<file path="src/rtl/present_pkg.sv">
// Shared PRESENT-80 constants: S-box table, round count and the bit permutation.
package present_pkg;

  localparam int unsigned PRESENT_ROUNDS = 31;

  localparam logic [3:0] PRESENT_SBOX [16] = '{
    4'hC, 4'h5, 4'h6, 4'hB, 4'h9, 4'h0, 4'hA, 4'hD,
    4'h3, 4'hE, 4'hF, 4'h8, 4'h4, 4'h7, 4'h1, 4'h2
  };

  // Bit i lands at (16*i) mod 63; bit 63 is a fixed point.
  function automatic logic [63:0] p_layer(input logic [63:0] s);
    logic [63:0] p;
    p = '0;
    for (int unsigned i = 0; i < 63; i++) begin
      p[6'((16 * i) % 63)] = s[6'(i)];
    end
    p[63] = s[63];
    return p;
  endfunction

endpackage

</file>
<file path="src/rtl/present_sbox.sv">
// Single 4-bit PRESENT S-box, purely combinational.
module present_sbox
  import present_pkg::*;
(
  input  logic [3:0] x,
  output logic [3:0] y
);

  assign y = PRESENT_SBOX[x];

endmodule

</file>
<file path="src/rtl/present_cyt.sv">
// Iterative PRESENT-80 encryptor: one round per clock, final key whitening on edge 32.
module present_cyt
  import present_pkg::*;
(
  input  logic        clk,
  input  logic        reset,
  input  logic [63:0] plaintext,
  input  logic [79:0] key,
  output logic [63:0] cyphertext
);

  logic [63:0] state;
  logic [79:0] kreg;
  logic [5:0]  rnd;

  logic [63:0] mixed;
  logic [63:0] subbed;
  logic [63:0] state_next;
  logic [79:0] krot;
  logic [3:0]  ktop;
  logic [79:0] kreg_next;
  logic        in_round;

  assign mixed = state ^ kreg[79:16];

  for (genvar n = 0; n < 16; n++) begin : g_sbox
    present_sbox u_sbox (
      .x (mixed[4*n +: 4]),
      .y (subbed[4*n +: 4])
    );
  end

  assign state_next = p_layer(subbed);

  assign krot = {kreg[18:0], kreg[79:19]};

  present_sbox u_ksbox (
    .x (krot[79:76]),
    .y (ktop)
  );

  assign kreg_next = {ktop, krot[75:20], krot[19:15] ^ rnd[4:0], krot[14:0]};

  assign in_round = (rnd >= 6'd1) && (rnd <= 6'(PRESENT_ROUNDS));

  // rnd==33 is the idle state: no branch fires, so every register holds.
  always_ff @(posedge clk) begin
    if (!reset) begin
      state      <= plaintext;
      kreg       <= key;
      rnd        <= 6'd1;
      cyphertext <= '0;
    end else if (in_round) begin
      state <= state_next;
      kreg  <= kreg_next;
      rnd   <= rnd + 6'd1;
    end else if (rnd == 6'(PRESENT_ROUNDS + 1)) begin
      cyphertext <= mixed;
      rnd        <= rnd + 6'd1;
    end
  end

endmodule

</file>
<file path="config.mk">
export PLATFORM = ihp-sg13g2
export DESIGN_NAME = present_cyt
export DESIGN_NICKNAME = d
export VERILOG_FILES = /design/src/rtl/present_pkg.sv /design/src/rtl/present_sbox.sv /design/src/rtl/present_cyt.sv
export SDC_FILE = /design/constraint.sdc
export NUM_CORES = 1
export LEC_CHECK = 0
export BUFFER_PORTS_ARGS = -buffer_cell sg13g2_buf_2
export CORE_AREA = 25 25 303 223
export DETAILED_ROUTE_END_ITERATION = 16
export DIE_AREA = 0 0 328 248
export HOLD_SLACK_MARGIN = 0.05
export PLACE_DENSITY = 0.7
export REMOVE_ABC_BUFFERS = 1
export SLEW_MARGIN = 0
export SYNTH_ARGS = -nofsm -noshare
export SYNTH_HDL_FRONTEND = slang
export SYNTH_SLANG_ARGS = --single-unit
</file>
<file path="constraint.sdc">
create_clock -name clk -period 2.37 [get_ports clk]
set_input_delay 0.5925 -clock clk [delete_from_list [all_inputs] [get_ports clk]]
set_output_delay 0.5925 -clock clk [all_outputs]
set_load 0.03 [all_outputs]
</file>
==> results.md, run 1 <==
- Clk buf depth: 3
- Design Area, Final: 28800 um^2
- Final cell count without fillers: 1847
- Setup TNS: 0 ps
- R2r startpoint: rnd[1]$_SDFFE_PN0P_
- Die Wd: 328 um
- Synthesized flop and latch total: 214
- Startpoint types: flip-flop
- End of the critical path: cyphertext[7]$_SDFFE_PN0P_
- CP dominant cell by count: buf_1
- Max-Cap Viols: 0
- Worst-path fanout max: 8
- CP Capture Type: flip-flop
- Unrepaired setup endpoints after global routing: no
- Clock Root Buffer: buf_16
- DIE AREA: 81300 um^2
- DP Worst Slack: 481 ps
- Hold WS: 306 ps
- Setup violations, final: 0
- DRT Metal2 WL: 28.6 mm
- Vias/cell: 6.01
- Post-CTS sizing: 0
- Post-layout util: 0.538
- Placed cell area: 27300 um^2
- Cell area power density: 521 nW/um^2
- Register area share after synthesis: 0.435
- Rows: 51
- Rel. slew slack: 0.793
- Worst hold path type: reg -> reg
- Core ar.: 53500 um^2
- Total Power: 15.0 mW
- Initial Util: 0.451
- Final hold vios: 0
- Worst vdd ir: 20.8 mV
- Via count: 11100
- GP Congestion: 0.563
- Port Buffers: 209
- Postcts setup bufs: 0
- Leakage: 1710 nW
- Tot GR Track Use: 0.0928
- Final cycle utilization of the critical path: 0.795
- Metal4 wire len: 1.49 mm
- Crit-path cells: nor4_2, nand3_1, buf_1, buf_1, buf_1, nor2b_1, nor3_1
- CP startpoint: rnd[1]$_SDFFE_PN0P_
- CTS Hold Bufs: 0
- First DRT Iteration DRCs: 540
- Fin worst setup slack: 487 ps
- CTS buffer count: 32
- Share of post-route cells with drive strength above 1: 0.173
- Largest net degree at the start of global routing: 9
- Ports: 210
- Crit path largest cell delay: 380 ps
- Synth Warn #: 1
- Hpwl dp: 48.8 mm
- WL per Instance: 32.2 um
- Worst-path clk slew: 20 ps
- Critical path arrival: 1990 ps
- Routed wl Metal3: 29.3 mm
- Slew @ Worst Pin: 518 ps
- H-tree depth: 2
- Mapped Area: 24100 um^2
- Post-route ant nets: 0
- Antenna violations before repair: 0
- GR Util Metal2: 0.207
- R2r setup slk: 490 ps
- R2r endpoint: cyphertext[7]$_SDFFE_PN0P_
- GRT overflow: 0
- First-pass GRT wire length: 86.2 mm
- CTS tree: done
- Register-to-Register Path Depth: 7
- Fmax: 0.531 GHz
- Max-fanout violation count: 0
- Routed wire length: 59.4 mm
- Clock Latency Late Sink: 260 ps
- Dpl cells: 1813
- Synth cell types: 31
- Cell count after synthesis: 1368
- Critical Path RT: 2480 ps
- Nets: 1993
- Synthesis-to-finish area growth: 19.3%
- Ant. Diodes: 0
- Gr busiest metal: Metal2
- CP Class: reg -> reg
- Number of global-route vias before repair: 11400
- Well Taps: 0
- Final Slew Violations: 0
- First-pass DRT Iterations: 4
- Metal3 Usage GRT: 0.167
- Fillers: 3005
- Crit path time final: 1880 ps
- Critical-path top delay cell: nand3_1
- Status: completed
- Die Height: 248 um
- # DRC: 0
- Post-Syn Area per Cell: 17.6 um^2
- GR Layer Usage Metal4: 0.000834
- Clock skew: 11.6 ps
- # clock sinks: 214
[routing by layer]
| metal | vias up | share of wire |
|---|---|---|
| Metal5 | - | 0.0011 |
| Metal2 | 5085 | 0.48 |
| Metal4 | 9 | 0.025 |
| Metal3 | 299 | 0.49 |
| Metal1 | 5714 | - |
[Yosys cell counts]
library cell  number  share of area
and2_1            47          0.018
buf_16             4         0.0075
xnor2_1           96          0.058
mux2_1           159           0.12
buf_8             16          0.016
nand4_1           13         0.0059
tiehi              1        0.00030
or4_1              1        0.00060
a221oi_1          21          0.013
buf_4             14         0.0084
nor3_2            56          0.038
nor4_1            25          0.011
buf_1             45          0.014
xor2_1            73          0.044
nor2b_1           68          0.026
or3_1              1        0.00053
buf_2             10         0.0038
a21oi_1           39          0.015
a21o_1            15         0.0079
nand3b_1           3         0.0016
nor3_1            37          0.014
o21ai_1           75          0.028
nor4_2             1        0.00090
nand2b_1          25         0.0094
nor2_1            92          0.028
dfrbpq_1         214           0.43
a21oi_2            2         0.0012
a22oi_1           47          0.021
nand3_1           79          0.030
nand2_1           84          0.025
inv_1              5         0.0011
[cells in the final DEF, fill, tap and decap left out, drive strengths merged, types with 15 or more instances in the layout]
cell type and n:
a221oi 21, nor2 92, nor2b 68, nand2b 25, o21ai 75, mux2 159
buf 354, tiehi 214, dfrbpq 214, a21oi 41, xor2 73, nand3 79
xnor2 96, a21o 15, nand2 84, and2 47, a22oi 47, nor3 93
nor4 26
[flip-flops by register name, indices dropped and copies added, names as in the netlist]
signal / flops
kreg: 80
rnd: 6
state: 64
cyphertext: 64
[worst max-delay path, delay by kind of cell (launching register included)]
family | cells | cell delay (ps)
flip-flops | 1 | 230
AND/OR/NAND/NOR | 4 | 900
buffers and inverters | 3 | 600
[report_power, final]
part           internal, mW  switching (mW)
clock                  2.03            1.12
sequential             5.99           0.757
combinational          2.15            2.93
[area by class of cell]
class / count / area, um^2 / area share
Clock buffer: 33 / 1500 / 0.0520
Clock inverter: 1 / 7.26 / 0.000252
Inverter: 5 / 27.2 / 0.000946
Multi-Input combinational cell: 1059 / 12400 / 0.432
Sequential cell: 214 / 10500 / 0.364
Tie cell: 214 / 1550 / 0.0540
Timing Repair Buffer: 321 / 2790 / 0.0969
[cell families after synthesis]
group,after synthesis,share of synthesized area
and+or+nand+nor,532,0.208
AOI/OAI and AO/OA,199,0.0858
muxes,159,0.120
buffers and inverters,94,0.0500
DFF,214,0.435
other,1,0.000301
xor gates and xnor gates,169,0.102
[worst min path at each step]
stage	cells past startpoint	endpoint	startpoint	slack, ps
2_1_floorplan	2	rnd[5]$_SDFFE_PN0P_	rnd[0]$_SDFFE_PN1P_	340
3_3_place_gp	2	cyphertext[5]$_SDFFE_PN0P_	cyphertext[5]$_SDFFE_PN0P_	300
3_5_place_dp	2	cyphertext[3]$_SDFFE_PN0P_	cyphertext[3]$_SDFFE_PN0P_	300
4_1_cts	2	cyphertext[4]$_SDFFE_PN0P_	cyphertext[4]$_SDFFE_PN0P_	310
5_1_grt	2	cyphertext[59]$_SDFFE_PN0P_	cyphertext[59]$_SDFFE_PN0P_	340
6_report	2	cyphertext[4]$_SDFFE_PN0P_	cyphertext[4]$_SDFFE_PN0P_	310
Note: power is estimated with default switching activity, not from simulation.
==> run 2, diff against run 1 <==
- clock period: 2.37 -> 1.9 ns (I/O delays scaled with it)
==> results.md, run 2 (synthesis gave the netlist of run 1 again) <==
- Status: completed
- Worst vdd ir: 19.7 mV
- Final hold vios: 0
- Postcts setup bufs: 0
- Die Height: 248 um
- Biggest register: kreg
- Crit path largest cell delay: 310 ps
- Synthesis-to-finish area growth: 19.5%
- Max-Cap Viols: 0
- Int Pwr: 12.7 mW
- Routed wire length: 59.3 mm
- Clock skew: 6.36 ps
- Rows: 51
- GR Layer Usage Metal4: 0.00104
- Rel. slew slack: 0.851
- Initial Util: 0.451
- Total Power: 18.7 mW
- Worst hold path type: reg -> reg
- Leakage: 1700 nW
- R2r startpoint: rnd[1]$_SDFFE_PN0P_
- CP dominant cell by count: buf_1
- Ports: 210
- CP Capture Type: flip-flop
- Critical path's top delay family: simple AND/OR/NAND/NOR gates
- Final Slew Violations: 0
- Max-fanout violation count: 0
- Critical path arrival: 1800 ps
- GR Util Metal2: 0.209
- Logic pwr share: 0.340
- Die Wd: 328 um
- Max FFs per register: 80
- GP Congestion: 0.559
- Switch share: 0.323
- Tot GR Track Use: 0.0929
- # clock sinks: 214
- First-pass GRT wire length: 86.6 mm
- Number of global-route vias before repair: 11500
- HP Start: cyphertext[5]$_SDFFE_PN0P_
- Cell area power density: 650 nW/um^2
- Critical Path RT: 2020 ps
- First DRT Iteration DRCs: 578
- Largest net degree at the start of global routing: 9
- Via count: 10900
- Design Area, Final: 28800 um^2
- H-tree depth: 2
- CP startpoint: rnd[1]$_SDFFE_PN0P_
- Metal3 Usage GRT: 0.166
- DIE AREA: 81300 um^2
- P_sw: 6.05 mW
- Clk buf depth: 3
- Well Taps: 0
- Startpoint types: flip-flop
- WL per Instance: 31.9 um
- Setup violations, final: 0
- Clock Root Buffer: buf_16
- Slew @ Worst Pin: 375 ps
- Antenna violations before repair: 0
- Buffer and inverter count on the worst path: 3
- Ant. Diodes: 0
- Post-route ant nets: 0
- GRT overflow: 0
- Share of post-route cells with drive strength above 1: 0.171
- Worst-path fanout max: 8
- Gr busiest metal: Metal2
- Unrepaired setup endpoints after global routing: no
- Core ar.: 53500 um^2
- Worst-path clk slew: 30 ps
- CTS tree: done
- # DRC: 0
- Reg power frac: 0.451
- Port Buffers: 209
- Vias/cell: 5.90
- First-pass DRT Iterations: 4
- Post-CTS sizing: 0
- Nets: 2001
- Crit path time final: 1680 ps
- Hpwl dp: 48.8 mm
- CP Class: reg -> reg
- Fmax: 0.596 GHz
- Regs by FF count: kreg (80), cyphertext (64), state (64)
- Commonest cells after routing, fill and taps aside: buf_2, dfrbpq_1, tiehi, mux2_1, buf_1
- Commonest non-fill, non-tap cell in the layout: buf_2
- Placed cell area: 27300 um^2
- Clock Latency Late Sink: 250 ps
- Crit-path cells: nor4_2, nand3_1, buf_2, buf_1, buf_1, nor2b_1, nor3_2
- Dpl cells: 1821
- Final cell count without fillers: 1855
- Critical-path top delay cell: nor4_2
- Final cycle utilization of the critical path: 0.883
- CTS buffer count: 32
- Clock share of power: 0.210
- CTS Hold Bufs: 0
-- run 2: power by group through the flow --
| stage | clock network (mW) | registers, mW | logic (mW) |
|---|---|---|---|
| after floorplan | 0 | 8.06 | 4.85 |
| after global placement | 0 | 8.46 | 6.07 |
| after detailed placement | 0 | 8.49 | 6.21 |
| after CTS | 3.95 | 8.45 | 6.27 |
| after global routing | 4.13 | 8.56 | 6.96 |
| final | 3.93 | 8.44 | 6.36 |
-- run 2: path summary, 6_finish.rpt --
path                                               endpoint  slack (ps)  cells after the start
worst max-delay path            cyphertext[62]$_SDFFE_PN0P_         220                      7
worst max register to register  cyphertext[62]$_SDFFE_PN0P_         220                      7
worst min-delay path             cyphertext[5]$_SDFFE_PN0P_         310                      2
worst min register to register   cyphertext[5]$_SDFFE_PN0P_         310                      2
-- run 2: layout make-up --
class                           count  area (um^2)
Fill cell                        2998        24700
Clock inverter                      1         7.26
Inverter                            5         27.2
Sequential cell                   214        10500
Tie cell                          214         1550
Clock buffer                       33         1500
Multi-Input combinational cell   1059        12400
Timing Repair Buffer              329         2830
-- run 2: through the flow --
step | utilization | hold WS, ps | setup slack (ps) | setup TNS, ps
after floorplan | - | 338 | -1970 | -263380
after global placement | 0.511 | 295 | 267 | 0
after detailed placement | 0.511 | 301 | 234 | 0
after CTS | 0.539 | 310 | 234 | 0
after global routing | 0.539 | 334 | 87.1 | 0
final | 0.539 | 310 | 222 | 0
-- run 2: worst min-delay path, delay by kind of cell, from the launching register on --
kind,cells,cell delay [ps]
flip-flops,1,180
AND/OR/NAND/NOR,2,100
-- run 2: routing by layer --
layer | up-vias | wire, um
Metal1 | 5720 | -
Metal4 | 0 | 1010
Metal3 | 212 | 29200
Metal2 | 5005 | 29100
Metal5 | - | 0
==> run 3, diff against run 2 <==
- ABC_AREA: not set -> 1
- CORE_AREA: 25 25 303 223 -> 25 25 288 212
- DIE_AREA: 0 0 328 248 -> 0 0 313 237
- PLACE_DENSITY: 0.7 -> 0.71
==> results.md, run 3 <==
- Status: completed
- # DRC: 0
- Routed wire length: 57.9 mm
- Multi-input logic area: 9370 um^2
- Post-layout util: 0.543
- WL per Instance: 29.8 um
- Worst-path fanout max: 8
- Clk buf depth: 3
- Crit-path cells: nor2_2, nand2_1, nor3_2, nor2_1, buf_1, nor2_2, buf_2, buf_1, buf_1, a22oi_1, o21ai_1
- Cell with the most instances after synthesis: nand2_1
- CP dominant cell by count: buf_1
- Cell area power density: 613 nW/um^2
- First-pass DRT Iterations: 5
- Worst hold path type: reg -> reg
- Worst-path clk slew: 30 ps
- # clock sinks: 214
- Synthesis-to-finish area growth: 22.9%
- Register area share after synthesis: 0.488
- Post-synth top cells: nand2_1, dfrbpq_1, o21ai_1
- DIE AREA: 74200 um^2
- Post-CTS sizing: 0
- Crit path largest cell delay: 220 ps
- Setup TNS: 0 ps
- Via count: 11300
- Critical Path RT: 2070 ps
- FF/Latch Area: 10500 um^2
- Max-Cap Viols: 0
- Regs by FF count: kreg (80), cyphertext (64), state (64)
- Largest net degree at the start of global routing: 9
- Vias/cell: 5.84
- Ports: 210
- Synth cell types: 26
- CTS Hold Bufs: 0
- Number of global-route vias before repair: 11500
- Well Taps: 0
- GRT overflow: 0
- Startpoint types: flip-flop
- Final hold vios: 0
- Critical path's top delay family: buffers and inverters
- Most area-hungry cell type in the Yosys netlist: dfrbpq_1
- Post-Syn Area per Cell: 14.9 um^2
- Commonest cells after routing, fill and taps aside: nand2_1, buf_2, dfrbpq_1, tiehi, o21ai_1
- Hpwl dp: 48.0 mm
- Core ar.: 48600 um^2
- Dominant cells by area after synthesis: dfrbpq_1, nand2_1, o21ai_1, a22oi_1, a21oi_1
- Port Buffers: 209
- Critical path arrival: 1750 ps
- GP Congestion: 0.570
- First-pass GRT wire length: 84.1 mm
- Clock skew: 14.1 ps
- Tot GR Track Use: 0.0996
- Hold depth: 2
- Ant. Diodes: 0
- CP Class: reg -> reg
- Max-fanout violation count: 0
- Leakage: 1520 nW
- Commonest non-fill, non-tap cell in the layout: nand2_1
- Yosys top cell area share: 0.488
- Fmax: 0.636 GHz
- CP Capture Type: flip-flop
- Initial Util: 0.442
- Post-route ant nets: 0
- Buffer and inverter count on the worst path: 4
- Critical-path top delay cell: dfrbpq_1
- Biggest register: kreg
- Clock Latency Late Sink: 310 ps
- Rows: 49
- Register-to-Register Path Depth: 11
- Synthesized flop and latch total: 214
- Worst vdd ir: 13.1 mV
- Clock Root Buffer: buf_8
- Fillers: 2773
- Antenna violations before repair: 0
- Synth Warn #: 1
- First DRT Iteration DRCs: 826
- Max FFs per register: 80
- Critical path depth: 11
- Nets: 2087
- Die Height: 237 um
- Final Slew Violations: 0
- Die Wd: 313 um
- Cell count after synthesis: 1444
- Final cycle utilization of the critical path: 0.828
- CTS buffer count: 32
- Mapped Area: 21500 um^2
- Unrepaired setup endpoints after global routing: no
- Postcts setup bufs: 0
- Share of post-route cells with drive strength above 1: 0.144
- Primary FF master, synth: dfrbpq_1
- Setup violations, final: 0
- Crit path time final: 1570 ps
- CTS tree: done
- H-tree depth: 2
- Rel. slew slack: 0.827
- Slew @ Worst Pin: 433 ps
## run 3: tightest hold or removal path, stage by stage, from the launching register on
cell      delay, ps
dfrbpq_1        170
inv_1            30
a21oi_1          50
## run 3: area by class of cell
cell class                      instances  share of cell area
Timing Repair Buffer                  330               0.107
Sequential cell                       214               0.397
Clock inverter                          1            0.000275
Multi-Input combinational cell       1010               0.355
Tie cell                              214              0.0589
Inverter                              139              0.0291
Clock buffer                           33              0.0526
## run 3: metrics by stage
step	setup slack, ps	area (um^2)	hold WS, ps	power [mW]	cells
final	327	26400	283	16.2	1941
after global routing	185	26400	303	17.0	1941
after CTS	349	26400	290	16.1	1941
after detailed placement	216	25000	282	12.4	1907
after global placement	278	25000	277	12.2	1907
after floorplan	-1990	22200	276	11.0	1577
## run 3: path summary, 6_finish.rpt
path | startpoint | endpoint | slack (ps)
max | rnd[2]$_SDFFE_PN0P_ | state[51]$_DFFE_PP_ | 330
min | cyphertext[0]$_SDFFE_PN0P_ | cyphertext[0]$_SDFFE_PN0P_ | 280
max reg2reg | rnd[2]$_SDFFE_PN0P_ | state[51]$_DFFE_PP_ | 330
min reg2reg | cyphertext[0]$_SDFFE_PN0P_ | cyphertext[0]$_SDFFE_PN0P_ | 280
## run 3: layer usage
layer   track usage  routed length (um)
Metal5            0                   1
Metal4      0.00129                2220
Metal2        0.227               27400
Metal3        0.176               28300
## run 3: kinds of logic (layout without fill, tap and decap cells)
family / Yosys count / in the layout / synth area share
AO/OA/AOI/OAI: 433 / 433 / 0.194
other: 1 / 214 / 0.000338
XOR/XNOR: 95 / 95 / 0.0642
AND/OR/NAND/NOR: 482 / 482 / 0.177
buffers and inverters: 219 / 503 / 0.0754
flip-flops: 214 / 214 / 0.488
## run 3: report_power, final
part	total [mW]	internal [mW]	switching [mW]
logic	4.78	1.66	3.12
clock network	3.67	2.32	1.34
registers	7.72	7.19	0.529
total	16.2	11.2	4.99
